$ cat src/rtl/spi_slave.sv
// spi_slave: SPI slave with CPOL/CPHA/bit-order parameters, oversampled on i_clk.
//   i_sclk/i_cs_n/i_mosi : SPI pins (async, 2-flop synchronized)
//   o_miso, o_miso_oe    : serial data out and its pad enable (high while selected)
//   i_tx_data/valid, o_tx_ready : single-entry TX holding register, ready when empty
//   o_rx_data/valid, i_rx_ready : last received word, valid until accepted
//   o_busy               : frame in progress
//   o_overrun/o_underrun : one-cycle pulses for a lost RX word / zero-filled TX word
module spi_slave #(
  parameter int DATA_W = 8,
  parameter bit CPOL   = 1'b0,
  parameter bit CPHA   = 1'b0,
  parameter bit LSB    = 1'b0
) (
  input  logic              i_clk,
  input  logic              i_rst_n,
  input  logic              i_sclk,
  input  logic              i_cs_n,
  input  logic              i_mosi,
  output logic              o_miso,
  output logic              o_miso_oe,
  input  logic [DATA_W-1:0] i_tx_data,
  input  logic              i_tx_valid,
  output logic              o_tx_ready,
  output logic [DATA_W-1:0] o_rx_data,
  output logic              o_rx_valid,
  input  logic              i_rx_ready,
  output logic              o_busy,
  output logic              o_overrun,
  output logic              o_underrun
);
  localparam int CW = $clog2(DATA_W);

  typedef enum logic {IDLE, ACTIVE} state_t;
  state_t state;

  logic [1:0]        sclk_s, cs_s, mosi_s, warm;
  logic              sclk_q, cs_q, armed;
  logic [DATA_W-1:0] hold, tx_sr, rx_sr, ld_word, rx_nxt;
  logic              hold_full, udr_pend;
  logic [CW-1:0]     cnt;

  function automatic logic head(input logic [DATA_W-1:0] x);
    return LSB ? x[0] : x[DATA_W-1];
  endfunction

  function automatic logic [DATA_W-1:0] adv(input logic [DATA_W-1:0] x);
    return LSB ? (x >> 1) : (x << 1);
  endfunction

  // Synchronizers plus one more stage for edge detection. 'armed' blocks a CS
  // fall until CS has been seen high once the chain reflects the real pin, so a
  // frame cut by reset is not resumed when reset lifts with CS still low.
  always_ff @(posedge i_clk or negedge i_rst_n) begin
    if (!i_rst_n) begin
      sclk_s <= {2{CPOL}};
      cs_s   <= 2'b11;
      mosi_s <= 2'b00;
      sclk_q <= CPOL;
      cs_q   <= 1'b1;
      warm   <= 2'b00;
      armed  <= 1'b0;
    end else begin
      sclk_s <= {sclk_s[0], i_sclk};
      cs_s   <= {cs_s[0], i_cs_n};
      mosi_s <= {mosi_s[0], i_mosi};
      sclk_q <= sclk_s[1];
      cs_q   <= cs_s[1];
      warm   <= {warm[0], 1'b1};
      if (warm[1] && cs_s[1]) armed <= 1'b1;
    end
  end

  logic lead, trail, cs_fall, cs_rise, start, stop, smp, shf, word_end, load;
  assign lead     = (sclk_q == CPOL) && (sclk_s[1] != CPOL);
  assign trail    = (sclk_q != CPOL) && (sclk_s[1] == CPOL);
  assign cs_fall  = armed && cs_q && !cs_s[1];
  assign cs_rise  = !cs_q && cs_s[1];
  assign start    = (state == IDLE) && cs_fall;
  assign stop     = (state == ACTIVE) && cs_rise;
  assign smp      = (state == ACTIVE) && !cs_rise && (CPHA ? trail : lead);
  // CPHA=0 reloads on the last sample edge, so the trailing edge that closes
  // the word (cnt back at 0) must not shift the freshly loaded first bit away.
  assign shf      = (state == ACTIVE) && !cs_rise && (CPHA ? lead : trail) &&
                    (CPHA || (cnt != '0));
  assign word_end = smp && (cnt == CW'(DATA_W-1));
  assign load     = start || word_end;
  assign ld_word  = hold_full ? hold : '0;
  assign rx_nxt   = LSB ? {mosi_s[1], rx_sr[DATA_W-1:1]} : {rx_sr[DATA_W-2:0], mosi_s[1]};

  always_ff @(posedge i_clk or negedge i_rst_n) begin
    if (!i_rst_n) begin
      state      <= IDLE;
      hold       <= '0;
      hold_full  <= 1'b0;
      tx_sr      <= '0;
      rx_sr      <= '0;
      cnt        <= '0;
      udr_pend   <= 1'b0;
      o_miso     <= 1'b0;
      o_rx_data  <= '0;
      o_rx_valid <= 1'b0;
      o_overrun  <= 1'b0;
      o_underrun <= 1'b0;
    end else begin
      o_overrun  <= 1'b0;
      o_underrun <= 1'b0;
      if (start) state <= ACTIVE;
      if (stop)  state <= IDLE;

      // TX side: load holding register (or zeros) into the shifter
      if (load) begin
        hold_full <= 1'b0;
        if (CPHA) tx_sr <= ld_word;
        else begin
          o_miso <= head(ld_word);
          tx_sr  <= adv(ld_word);
        end
      end else if (shf) begin
        o_miso <= head(tx_sr);
        tx_sr  <= adv(tx_sr);
      end
      if (i_tx_valid && !hold_full) begin
        hold      <= i_tx_data;
        hold_full <= 1'b1;
      end

      // A reload at word end only matters if the master clocks another word,
      // so a zero-fill there is reported on that word's first sample edge.
      if (start && !hold_full) o_underrun <= 1'b1;
      if (word_end) udr_pend <= !hold_full;
      else if (smp && (cnt == '0) && udr_pend) begin
        o_underrun <= 1'b1;
        udr_pend   <= 1'b0;
      end

      // RX side
      if (o_rx_valid && i_rx_ready) o_rx_valid <= 1'b0;
      if (smp) begin
        rx_sr <= rx_nxt;
        cnt   <= word_end ? '0 : cnt + 1'b1;
      end
      if (word_end) begin
        o_rx_data  <= rx_nxt;
        o_rx_valid <= 1'b1;
        if (o_rx_valid && !i_rx_ready) o_overrun <= 1'b1;
      end

      if (stop) begin
        cnt      <= '0;
        rx_sr    <= '0;
        udr_pend <= 1'b0;
        o_miso   <= 1'b0;
      end
    end
  end

  assign o_busy     = (state == ACTIVE);
  assign o_miso_oe  = (state == ACTIVE);
  assign o_tx_ready = !hold_full;

endmodule
$ cat config.mk
export PLATFORM = asap7
export DESIGN_NAME = spi_slave
export DESIGN_NICKNAME = d
export VERILOG_FILES = /design/src/rtl/spi_slave.sv
export SDC_FILE = /design/constraint.sdc
export NUM_CORES = 1
export LEC_CHECK = 0
export BUFFER_PORTS_ARGS = -buffer_cell BUFx2_ASAP7_75t_R
export CELL_PAD_IN_SITES_DETAIL_PLACEMENT = 1
export CELL_PAD_IN_SITES_GLOBAL_PLACEMENT = 1
export CORE_ASPECT_RATIO = 1.25
export CORE_MARGIN = 1
export CORE_UTILIZATION = 43
export CORNER = TC
export DETAILED_ROUTE_END_ITERATION = 8
export PLACE_DENSITY_LB_ADDON = 0.1
export SLEW_MARGIN = 20
export SYNTH_ARGS = -nofsm -noshare
export SYNTH_HDL_FRONTEND = slang
export SYNTH_SLANG_ARGS = --single-unit
$ cat constraint.sdc
# times in ps, capacitances in fF
create_clock -name i_clk -period 220 [get_ports i_clk]
set_input_delay 22 -clock i_clk [delete_from_list [all_inputs] [get_ports i_clk]]
set_output_delay 22 -clock i_clk [all_outputs]
set_load 1 [all_outputs]
After elaboration in Yosys (flattened, before gate mapping)
Index checks and enable logic that the tools add are counted.
- bits in registers: 52
- input bits: 15
- output and inout bits: 15
- word-level logic and storage cells: 83
- add/subtract/negate cells: 1
- equality and inequality tests: 1
- multiplexer cells: 25
- bitwise gates (word level): 3
- reduce and logical (&&, ||, !) cells: 34
- operator list (kind ; count):
    $mux W8 ; 3
    $logic_and A1 B1 Y1 ; 19
    $mux W1 ; 17
    $mux W7 ; 2
    $reduce_bool A2 Y1 ; 5
    $mux W3 ; 3
    $reduce_bool A3 Y1 ; 3
    $logic_not A1 Y1 ; 5
    $add A3 B1 Y3 const B ; 1
    $eq A3 B3 Y1 const B ; 1
    $logic_not A3 Y1 ; 1
    $not A1 Y1 ; 3
    $logic_or A1 B1 Y1 ; 1

Logic depth before layout (Yosys ltp)
Gate-level depths: netlist of the first run.
- depth in word-level cells: 10
- gate-level depth with buffers: 6
- depth with buffers taken out: 5

Worst setup path before layout of the first run
No wires, ideal clock.
- path type: reg-to-reg
- from: reg cs_s[1]
- to: reg rx_sr[1]
- library setup time: 27.9 ps
- data arrival time: 211.5 ps
- required time: 192.1 ps
- path slack: -19.4 ps
- stages on the path, launching flop included: 7
- path buffers: 1
- clock period less this slack: 239.4 ps
- cell sequence: DFFASRHQNx1 > INVx3 > AO21x2 > NOR2x1 > BUFx3 > OR3x1 > OAI21x1
- longest elaborated chain between the ends: 5
- elaborated cells between the ends (all ways): 7
- those cells by class: mux (1); reduce/logical (6)
- RTL lines (element ; line ; text):
    start, declared ; 36 ; logic [1:0] sclk_s, cs_s, mosi_s, warm;
    start signal, assigned ; 64 ; cs_s <= {cs_s[0], i_cs_n};
    $logic_and A1 B1 Y1 * ; 77 ; assign cs_rise = !cs_q && cs_s[1];
    $logic_not A1 Y1 ; 80 ; assign smp = (state == ACTIVE) && !cs_rise && (CPHA ? trail : lead);
    $logic_and A1 B1 Y1 (2 in series) ; 80 ;
    $reduce_bool A2 Y1 (no line) ; -- ;
    end signal, assigned ; 139 ; rx_sr <= rx_nxt;
    end, declared ; 38 ; logic [DATA_W-1:0] hold, tx_sr, rx_sr, ld_word, rx_nxt;
Every way passes the cells marked *; elsewhere a longest branch is shown, timed or not.
A chain may end at the register's enable or synchronous reset.

Worst setup path after layout of the first run
- from: reg cnt[1]
- to: reg tx_sr[4]
- longest elaborated chain between the ends: 4
- elaborated cells between the ends (all ways): 7
- those cells by class: eq/ne (1); mux (1); reduce/logical (5)
- RTL lines (element ; line ; text):
    start, declared ; 40 ; logic [CW-1:0] cnt;
    start signal, assigned ; 140 ; cnt <= word_end ? '0 : cnt + 1'b1;
    $eq A3 B3 Y1 ; 85 ; assign word_end = smp && (cnt == CW'(DATA_W-1));
    $logic_and A1 B1 Y1 ; 85 ;
    $logic_or A1 B1 Y1 ; 86 ; assign load = start || word_end;
    $mux W8 / $reduce_bool A2 Y1 (equally long branches) ; -- ;
    end signal, assigned ; 113 ; if (CPHA) tx_sr <= ld_word;
    end signal, assigned ; 116 ; tx_sr <= adv(ld_word);
    end signal, assigned ; 120 ; tx_sr <= adv(tx_sr);
    end, declared ; 38 ;
Several ways; a longest one is shown, not always the timed one.

==> impl_results.md, run 1 <==
* Max transition margin at 71.6%
* Remaining antenna violation count at 0
* Iteration-0 DRC Markers at 66
* Final Cycle Share at 109%
* Aggregate global routing overflow at 0
* R2r startpoint: cnt[1]
* Worst-path fanout max at 5
* Library cell occupying the most area in the post-synthesis netlist: DFFASRHQNx1_ASAP7_75t_R
* Final number of max-transition violations at 0
* Max Clock Freq at 4.16 GHz
* Worst min-delay path category: in2reg
* Mapped Cells at 199
* H-tree level count at 2
* Via count of the first global-routing pass at 2336
* TritonCTS clock tree: built
* Floorplan core area at 73.0 sq um
* Async set-or-reset flop fraction in the synthesized netlist at 100%
* Mean routed wirelength per cell at 1.47 um
* Number of synthesized register bits at 51
* Tot GR Track Use at 6.97%
* Start point of the worst hold path: i_mosi
* Pin count of the biggest net entering global routing at 26
* Number of primary I/O pins at 30
* Wire length of the first global-routing pass at 1040 um
* Count of final setup violators at 27
* Total power density per cell area at 14800 mW/mm^2
* Die height at 11.7 um
* End-of-flow core utilization at 62.3%
* Largest cells by area after synthesis: DFFASRHQNx1_ASAP7_75t_R, AND3x1_ASAP7_75t_R, INVx1_ASAP7_75t_R
* Final WL at 616 um
* Number of buffers inserted by port buffering at 29
* Clock buffer depth at 2
* Clock root cell: BUFx2_ASAP7_75t_R
* Fraction of layout cells with a size suffix above 1 at 38.8%
* Worst-skew pair later-pin latency at 59 ps
* Sort of element at the end of the critical path: flip-flop
* Result of the run: finished with violations
* Post-synth top flop: DFFASRHQNx1_ASAP7_75t_R
* Worst setup path startpoint: cnt[1]
* Number of library cell types mapped by synthesis at 34
* Slew of the pin with the lowest slew margin at 90.9 ps
* Die width at 9.77 um
* Gpl congestion at 0.509
* Avg Synthesized Cell Area at 0.163 sq um
* Setup Slack @ Placement at -14.3 ps
* Drt pass-1 iters at 3
* Number of sinks driven by the clock tree at 51
* Vias at 2319
* List of most frequent post-synthesis cells: DFFASRHQNx1_ASAP7_75t_R, INVx1_ASAP7_75t_R, AND3x1_ASAP7_75t_R, AO21x1_ASAP7_75t_R
* Placement Rows at 35
* Most numerous cell in the Yosys netlist: DFFASRHQNx1_ASAP7_75t_R
* Worst endpoint data arrival time at 282 ps
* Maximum VDD drop at 0.00357 V
* Final worst slack at -20.2 ps
* Number of clock buffers inserted by TritonCTS at 5
* # Max-Cap Violations at 0
* Area grow syn2layout at 40.3%
* Sequential fraction of the synthesis area at 59.6%
* Starting density of the core at 44.4%
* Detailed Place HPWL at 450 um
* Minimum clock period after layout at 240 ps
* Hold Fails Final Rpt at 0
* Setup repair after global routing missed its margin: true
* Post-detailed-route DRC marker count at 0
* Via-to-Cell Ratio at 5.55
* Floorplan die area at 114 sq um
* Maximum clock skew at final layout at 6.36 ps
* Setup crit start kind: flip-flop
* Inserted Diodes at 0
* Required time worst endpoint at 262 ps
* Final net count at 362
* Post-Synthesis Cell Area at 32.4 sq um
* Area share of the largest cell type after synthesis at 59.6%
* Clock input transition at the sequential cells of the worst setup and hold paths at 43 ps
* Warnings, synthesis at 1
* Standby leakage power at 34.1 nW
* Violations in the final reports: negative setup slack
* Classification of the worst setup path: reg2reg
final cells by class:
class / count / area (sq um)
clock buffer: 8 / 0.714
fill: 548 / 27.5
inverter: 40 / 1.85
multi-input combinational: 99 / 10.7
sequential: 51 / 19.3
tap: 70 / 2.04
tie: 52 / 2.27
timing repair buffer: 98 / 8.59
flip-flops by register name, indices dropped and copies added (netlist names), 2 cells and up:
signal     cells
mosi_s         2
sclk_s         2
cs_s           2
hold           8
o_rx_data      8
cnt            3
warm           2
tx_sr          7
rx_sr          7
routing by layer:
metal  routed length, um  vias to the layer above  global-route usage (%)
M1                     -                      901                       -
M5                    20                        0                    2.41
M3                   343                       82                    15.8
M2                   217                     1318                    13.7
M6                     0                        0                       0
M4                    35                       18                    1.86
M7                     0                        -                       0
cell families after synthesis:
logic type | Yosys count | share of synthesized area [%]
AO/OA/AOI/OAI | 45 | 16.1
flip-flops | 51 | 59.6
other | 1 | 0.135
buffers and inverters | 49 | 8.18
AND/OR/NAND/NOR | 53 | 15.9
what timing repair did:
action / CTS / global route
hold endpoints to repair: 24 / 0
cloned: 1 / 2
setup buffers: 8 / 3
hold buffers: 31 / 0
setup endpoints to repair: 22 / 32
pin swaps: 5 / 5
resized for setup: 7 / 13
power breakdown:
| part | switching, W | internal (W) | total (W) |
|---|---|---|---|
| sequential | 0.0000265 | 0.000277 | 0.000304 |
| clock | 0.0000819 | 0.0000509 | 0.000133 |
| combinational | 0.000111 | 0.000125 | 0.000237 |
layout by cell type, fill, tap and decap left out, drive strengths merged:
| cell type | Yosys | final |
|---|---|---|
| AO222 | 4 | 4 |
| AO32 | 2 | 2 |
| AO22 | 1 | 1 |
| AND5 | 1 | 1 |
| OR4 | 1 | 1 |
| OR3 | 10 | 10 |
| OA21 | 3 | 3 |
| AO221 | 2 | 2 |
| NOR3 | 1 | 1 |
| OA211 | 1 | 1 |
| DFFASRHQN | 51 | 51 |
| NOR2 | 4 | 4 |
| AOI211 | 1 | 1 |
| OAI21 | 10 | 10 |
| NAND2 | 8 | 9 |
| AND4 | 4 | 4 |
| BUF | 9 | 106 |
| AOI21 | 8 | 8 |
| TIEHI | 1 | 52 |
| AND2 | 2 | 2 |
| AND3 | 18 | 18 |
| AO21 | 13 | 13 |
| OR2 | 4 | 4 |
| INV | 40 | 40 |
critical path: stages (launching register included):
cell and delay, ps:
DFFASRHQNx1_ASAP7_75t_R 73, INVx1_ASAP7_75t_R 20, AND5x2_ASAP7_75t_R 45, AO21x2_ASAP7_75t_R 33, AND2x4_ASAP7_75t_R 25, AO221x2_ASAP7_75t_R 28
path summary, 6_finish.rpt:
check	end	slack, ps	depth (start not counted)
min in group asynchronous	cnt[0]	8	4
hold reg to reg	mosi_s[1]	41	1
max in group asynchronous	cs_s[1]	162	4
hold / removal	mosi_s[0]	7	4
setup / recovery	tx_sr[4]	-20	5
setup reg to reg	tx_sr[4]	-20	5
stage by stage:
stage	instances	area (sq um)	TNS, ps	hold WS [ps]	total power [W]
after floorplan	250	34.8	-179	-4.67	0.000456
after global placement	365	40.4	-82.7	27.5	0.000505
after detailed placement	365	40.4	-100	27.5	0.000508
after CTS	413	44.5	-262	5.49	0.000667
after global routing	418	45.5	-437	4.41	0.000699
final	418	45.5	-224	7.25	0.000673
(Power assumes the default switching activity.)
==> run 2: changes to the inputs <==
--- a/config.mk
+++ b/config.mk
@@ -5,6 +5,7 @@
 export SDC_FILE = /design/constraint.sdc
 export NUM_CORES = 1
 export LEC_CHECK = 0
+export ABC_AREA = 1
 export BUFFER_PORTS_ARGS = -buffer_cell BUFx2_ASAP7_75t_R
 export CELL_PAD_IN_SITES_DETAIL_PLACEMENT = 1
 export CELL_PAD_IN_SITES_GLOBAL_PLACEMENT = 1
==> run 2 against run 1 <==
The run still ends with negative setup slack unresolved. Worst hold slack got worse by 1.0 ps. Critical path type unchanged. Clock skew rose by 0.70 ps. Clock power fell by 11%. Power rose by 10%. Critical endpoint is now tx_sr[7]. First-iteration DRC count fell by 68%.
==> impl_results.md, run 2 <==
* Result of the run: finished with violations
* Violations in the final reports: negative setup slack
* Async set-or-reset flop fraction in the synthesized netlist at 100%
* Pin count of the biggest net entering global routing at 29
* Post-Synthesis Cell Area at 32.5 sq um
* List of most frequent post-synthesis cells: DFFASRHQNx1_ASAP7_75t_R, INVx1_ASAP7_75t_R, NOR2x1_ASAP7_75t_R, AO21x1_ASAP7_75t_R, NAND2x1_ASAP7_75t_R
* Worst endpoint data arrival time at 285 ps
* Maximum VDD drop at 0.00387 V
* Max transition margin at 73.3%
* Sort of element at the end of the critical path: flip-flop
* Largest cells by area after synthesis: DFFASRHQNx1_ASAP7_75t_R, NOR2x1_ASAP7_75t_R, AO21x1_ASAP7_75t_R
* CP Cell Sequence: INVx3, AOI21x1, BUFx3, NAND3x2, INVx2, OR3x1, NAND2x1
* Area grow syn2layout at 41.5%
* Final net count at 366
* Post-detailed-route DRC marker count at 0
* Standby leakage power at 32.8 nW
* Number of synthesized register bits at 51
* Starting density of the core at 44.5%
* Classification of the worst setup path: reg2reg
* Setup repair after global routing missed its margin: true
* Reg-to-Reg End: tx_sr[7]
* Number of buffers inserted by port buffering at 29
* Start point of the worst hold path: i_mosi
* Post-synth top flop: DFFASRHQNx1_ASAP7_75t_R
* Via-to-Cell Ratio at 5.14
* End-of-flow core utilization at 63.0%
* Slew of the pin with the lowest slew margin at 85.3 ps
* Total power density per cell area at 16100 mW/mm^2
* Final WL at 571 um
* Mean routed wirelength per cell at 1.35 um
* Most numerous cell in the Yosys netlist: DFFASRHQNx1_ASAP7_75t_R
* Internal power at 0.000459 W
* Net Sw Power at 0.000282 W
* Global routing's busiest layer: M3
* M2 global-route usage at 13.4%
* Final number of max-transition violations at 0
* Kind of cell adding the most delay to the critical path: flip-flops
* Floorplan die area at 115 sq um
* Count of final setup violators at 30
* Combinational share of power at 38.3%
* Standard cell with the maximum stage delay on the critical path: DFFASRHQNx1_ASAP7_75t_R
* Vias at 2171
* Count of buffer and inverter cells on the critical path at 3
* Net switching fraction of the power at 38.1%
* Max stage delay on crit path at 89 ps
* Number of clock buffers inserted by TritonCTS at 5
* Count of cells along the worst register-to-register path at 7
* Minimum clock period after layout at 244 ps
* Largest regs: hold: 8 flops, o_rx_data: 8 flops
* Clock input transition at the sequential cells of the worst setup and hold paths at 47 ps
* Remaining antenna violation count at 0
* Die height at 11.7 um
* Sequential fraction of the synthesis area at 59.5%
* Warnings, synthesis at 1
* Worst Hold Path EP: mosi_s[0]
* Worst-path fanout max at 5
* Number of primary I/O pins at 30
* Hold Fails Final Rpt at 0
* Setup Slack @ Placement at -29.4 ps
* Clock root cell: BUFx2_ASAP7_75t_R
* GRT M4 Usage at 2.00%
* Inserted Diodes at 0
* Final worst slack at -23.9 ps
* Library cell occupying the most area in the post-synthesis netlist: DFFASRHQNx1_ASAP7_75t_R
* Clock buffer depth at 2
* Number of library cell types mapped by synthesis at 25
* Via count of the first global-routing pass at 2217
* Most common cell after layout, fill and taps aside: BUFx2_ASAP7_75t_R
* Die width at 9.77 um
* Global-route M3 utilization at 15.2%
* Fraction of layout cells with a size suffix above 1 at 39.2%
* Detailed Place HPWL at 396 um
* Final Cycle Share at 111%
* Gpl congestion at 0.526
* R2r setup slk at -24 ps
* TritonCTS clock tree: built
* Placement Rows at 35
* R2r startpoint: cs_s[1]
* Tot GR Track Use at 6.77%
* H-tree level count at 2
* Aggregate global routing overflow at 0
* Number of sinks driven by the clock tree at 51
* Setup crit start kind: flip-flop
* Required time worst endpoint at 261 ps
* Relative contribution of sequential cells to total power at 45.7%
* Worst min-delay path category: in2reg
* Area share of the largest cell type after synthesis at 59.5%
* Hold-critical path depth at 4
* Drt pass-1 iters at 2
* Mapped Cells at 200
* Maximum clock skew at final layout at 7.05 ps
* # Max-Cap Violations at 0
* Iteration-0 DRC Markers at 21
* Most frequent cells in the layout: BUFx2_ASAP7_75t_R, TIEHIx1_ASAP7_75t_R, DFFASRHQNx1_ASAP7_75t_R
* Floorplan core area at 73.0 sq um
* Worst-skew pair later-pin latency at 60 ps
* Wire length of the first global-routing pass at 1010 um
* Avg Synthesized Cell Area at 0.162 sq um
* Max Clock Freq at 4.10 GHz
* Clock power share at 16.1%
## run 2: changes by cell type after synthesis, sizes merged, moves of 6 or more
cell,before,now
INV,40,34
OAI22,0,10
AO21,13,20
NOR2,4,31
OR3,10,2
AND3,18,2
## run 2: metal layers
metal  part of all wire, %  routed length, um
M2                      37                210
M3                      54                309
M4                     5.3                 30
M5                     3.5                 20
M6                       0                  0
M7                       0                  0
## run 2: worst max path at each step
stage / start / endpoint / slack [ps] / cells past startpoint
2_1_floorplan: cs_s[1] / tx_sr[7] / -22 / 6
3_3_place_gp: o_busy / o_miso / -23 / 7
3_5_place_dp: o_busy / o_miso / -29 / 7
4_1_cts: cs_s[1] / o_miso / -24 / 8
5_1_grt: cs_q / tx_sr[2] / -33 / 8
6_report: cs_s[1] / tx_sr[7] / -24 / 7
## run 2: cells by family after synthesis
family,share of synthesized area (%)
AOI/OAI and AO/OA,16.6
xor gates and xnor gates,0.494
other,0.135
and+or+nand+nor,16.9
buffers and inverters,6.42
DFF,59.5
## run 2: area by class of cell
cell class | count | area, sq um
Clock buffer | 5 | 0.365
Clock inverter | 3 | 0.233
Fill cell | 558 | 27.0
Inverter | 34 | 1.71
Multi-Input combinational cell | 108 | 11.7
Sequential cell | 51 | 19.3
Tap cell | 70 | 2.04
Tie cell | 52 | 2.27
Timing Repair Buffer | 99 | 8.28
## run 2: tightest hold or removal path, cell delays in order
cell	delay, ps
BUFx2_ASAP7_75t_R	15
BUFx2_ASAP7_75t_R	17
BUFx2_ASAP7_75t_R	17
BUFx2_ASAP7_75t_R	17
## run 2: per-stage QoR
stage / area, sq um / power, W / cells / hold slack, ps / TNS [ps]
after global placement: 40.9 / 0.000595 / 368 / 27.4 / -268
after CTS: 45.4 / 0.000739 / 418 / 3.14 / -403
after floorplan: 35.1 / 0.000532 / 251 / -4.67 / -286
final: 46.0 / 0.000741 / 422 / 6.21 / -397
after global routing: 46.0 / 0.000774 / 422 / 0.757 / -693
after detailed placement: 40.9 / 0.000599 / 368 / 27.5 / -378
## run 2: power groups by stage
stage | combinational, W | sequential (W) | clock [W]
final | 0.000284 | 0.000338 | 0.000119
after global routing | 0.000300 | 0.000343 | 0.000131
after CTS | 0.000275 | 0.000341 | 0.000123
after detailed placement | 0.000248 | 0.000350 | 0
after global placement | 0.000244 | 0.000350 | 0
after floorplan | 0.000185 | 0.000348 | 0
## run 2: timing repair
item | CTS | global route
pin swaps | 14 | 10
endpoints found under the hold margin | 36 | 0
endpoints found under the setup margin | 32 | 31
setup buffers | 6 | 4
resized for setup | 20 | 3
hold buffers | 32 | 0
cloned | 4 | 0
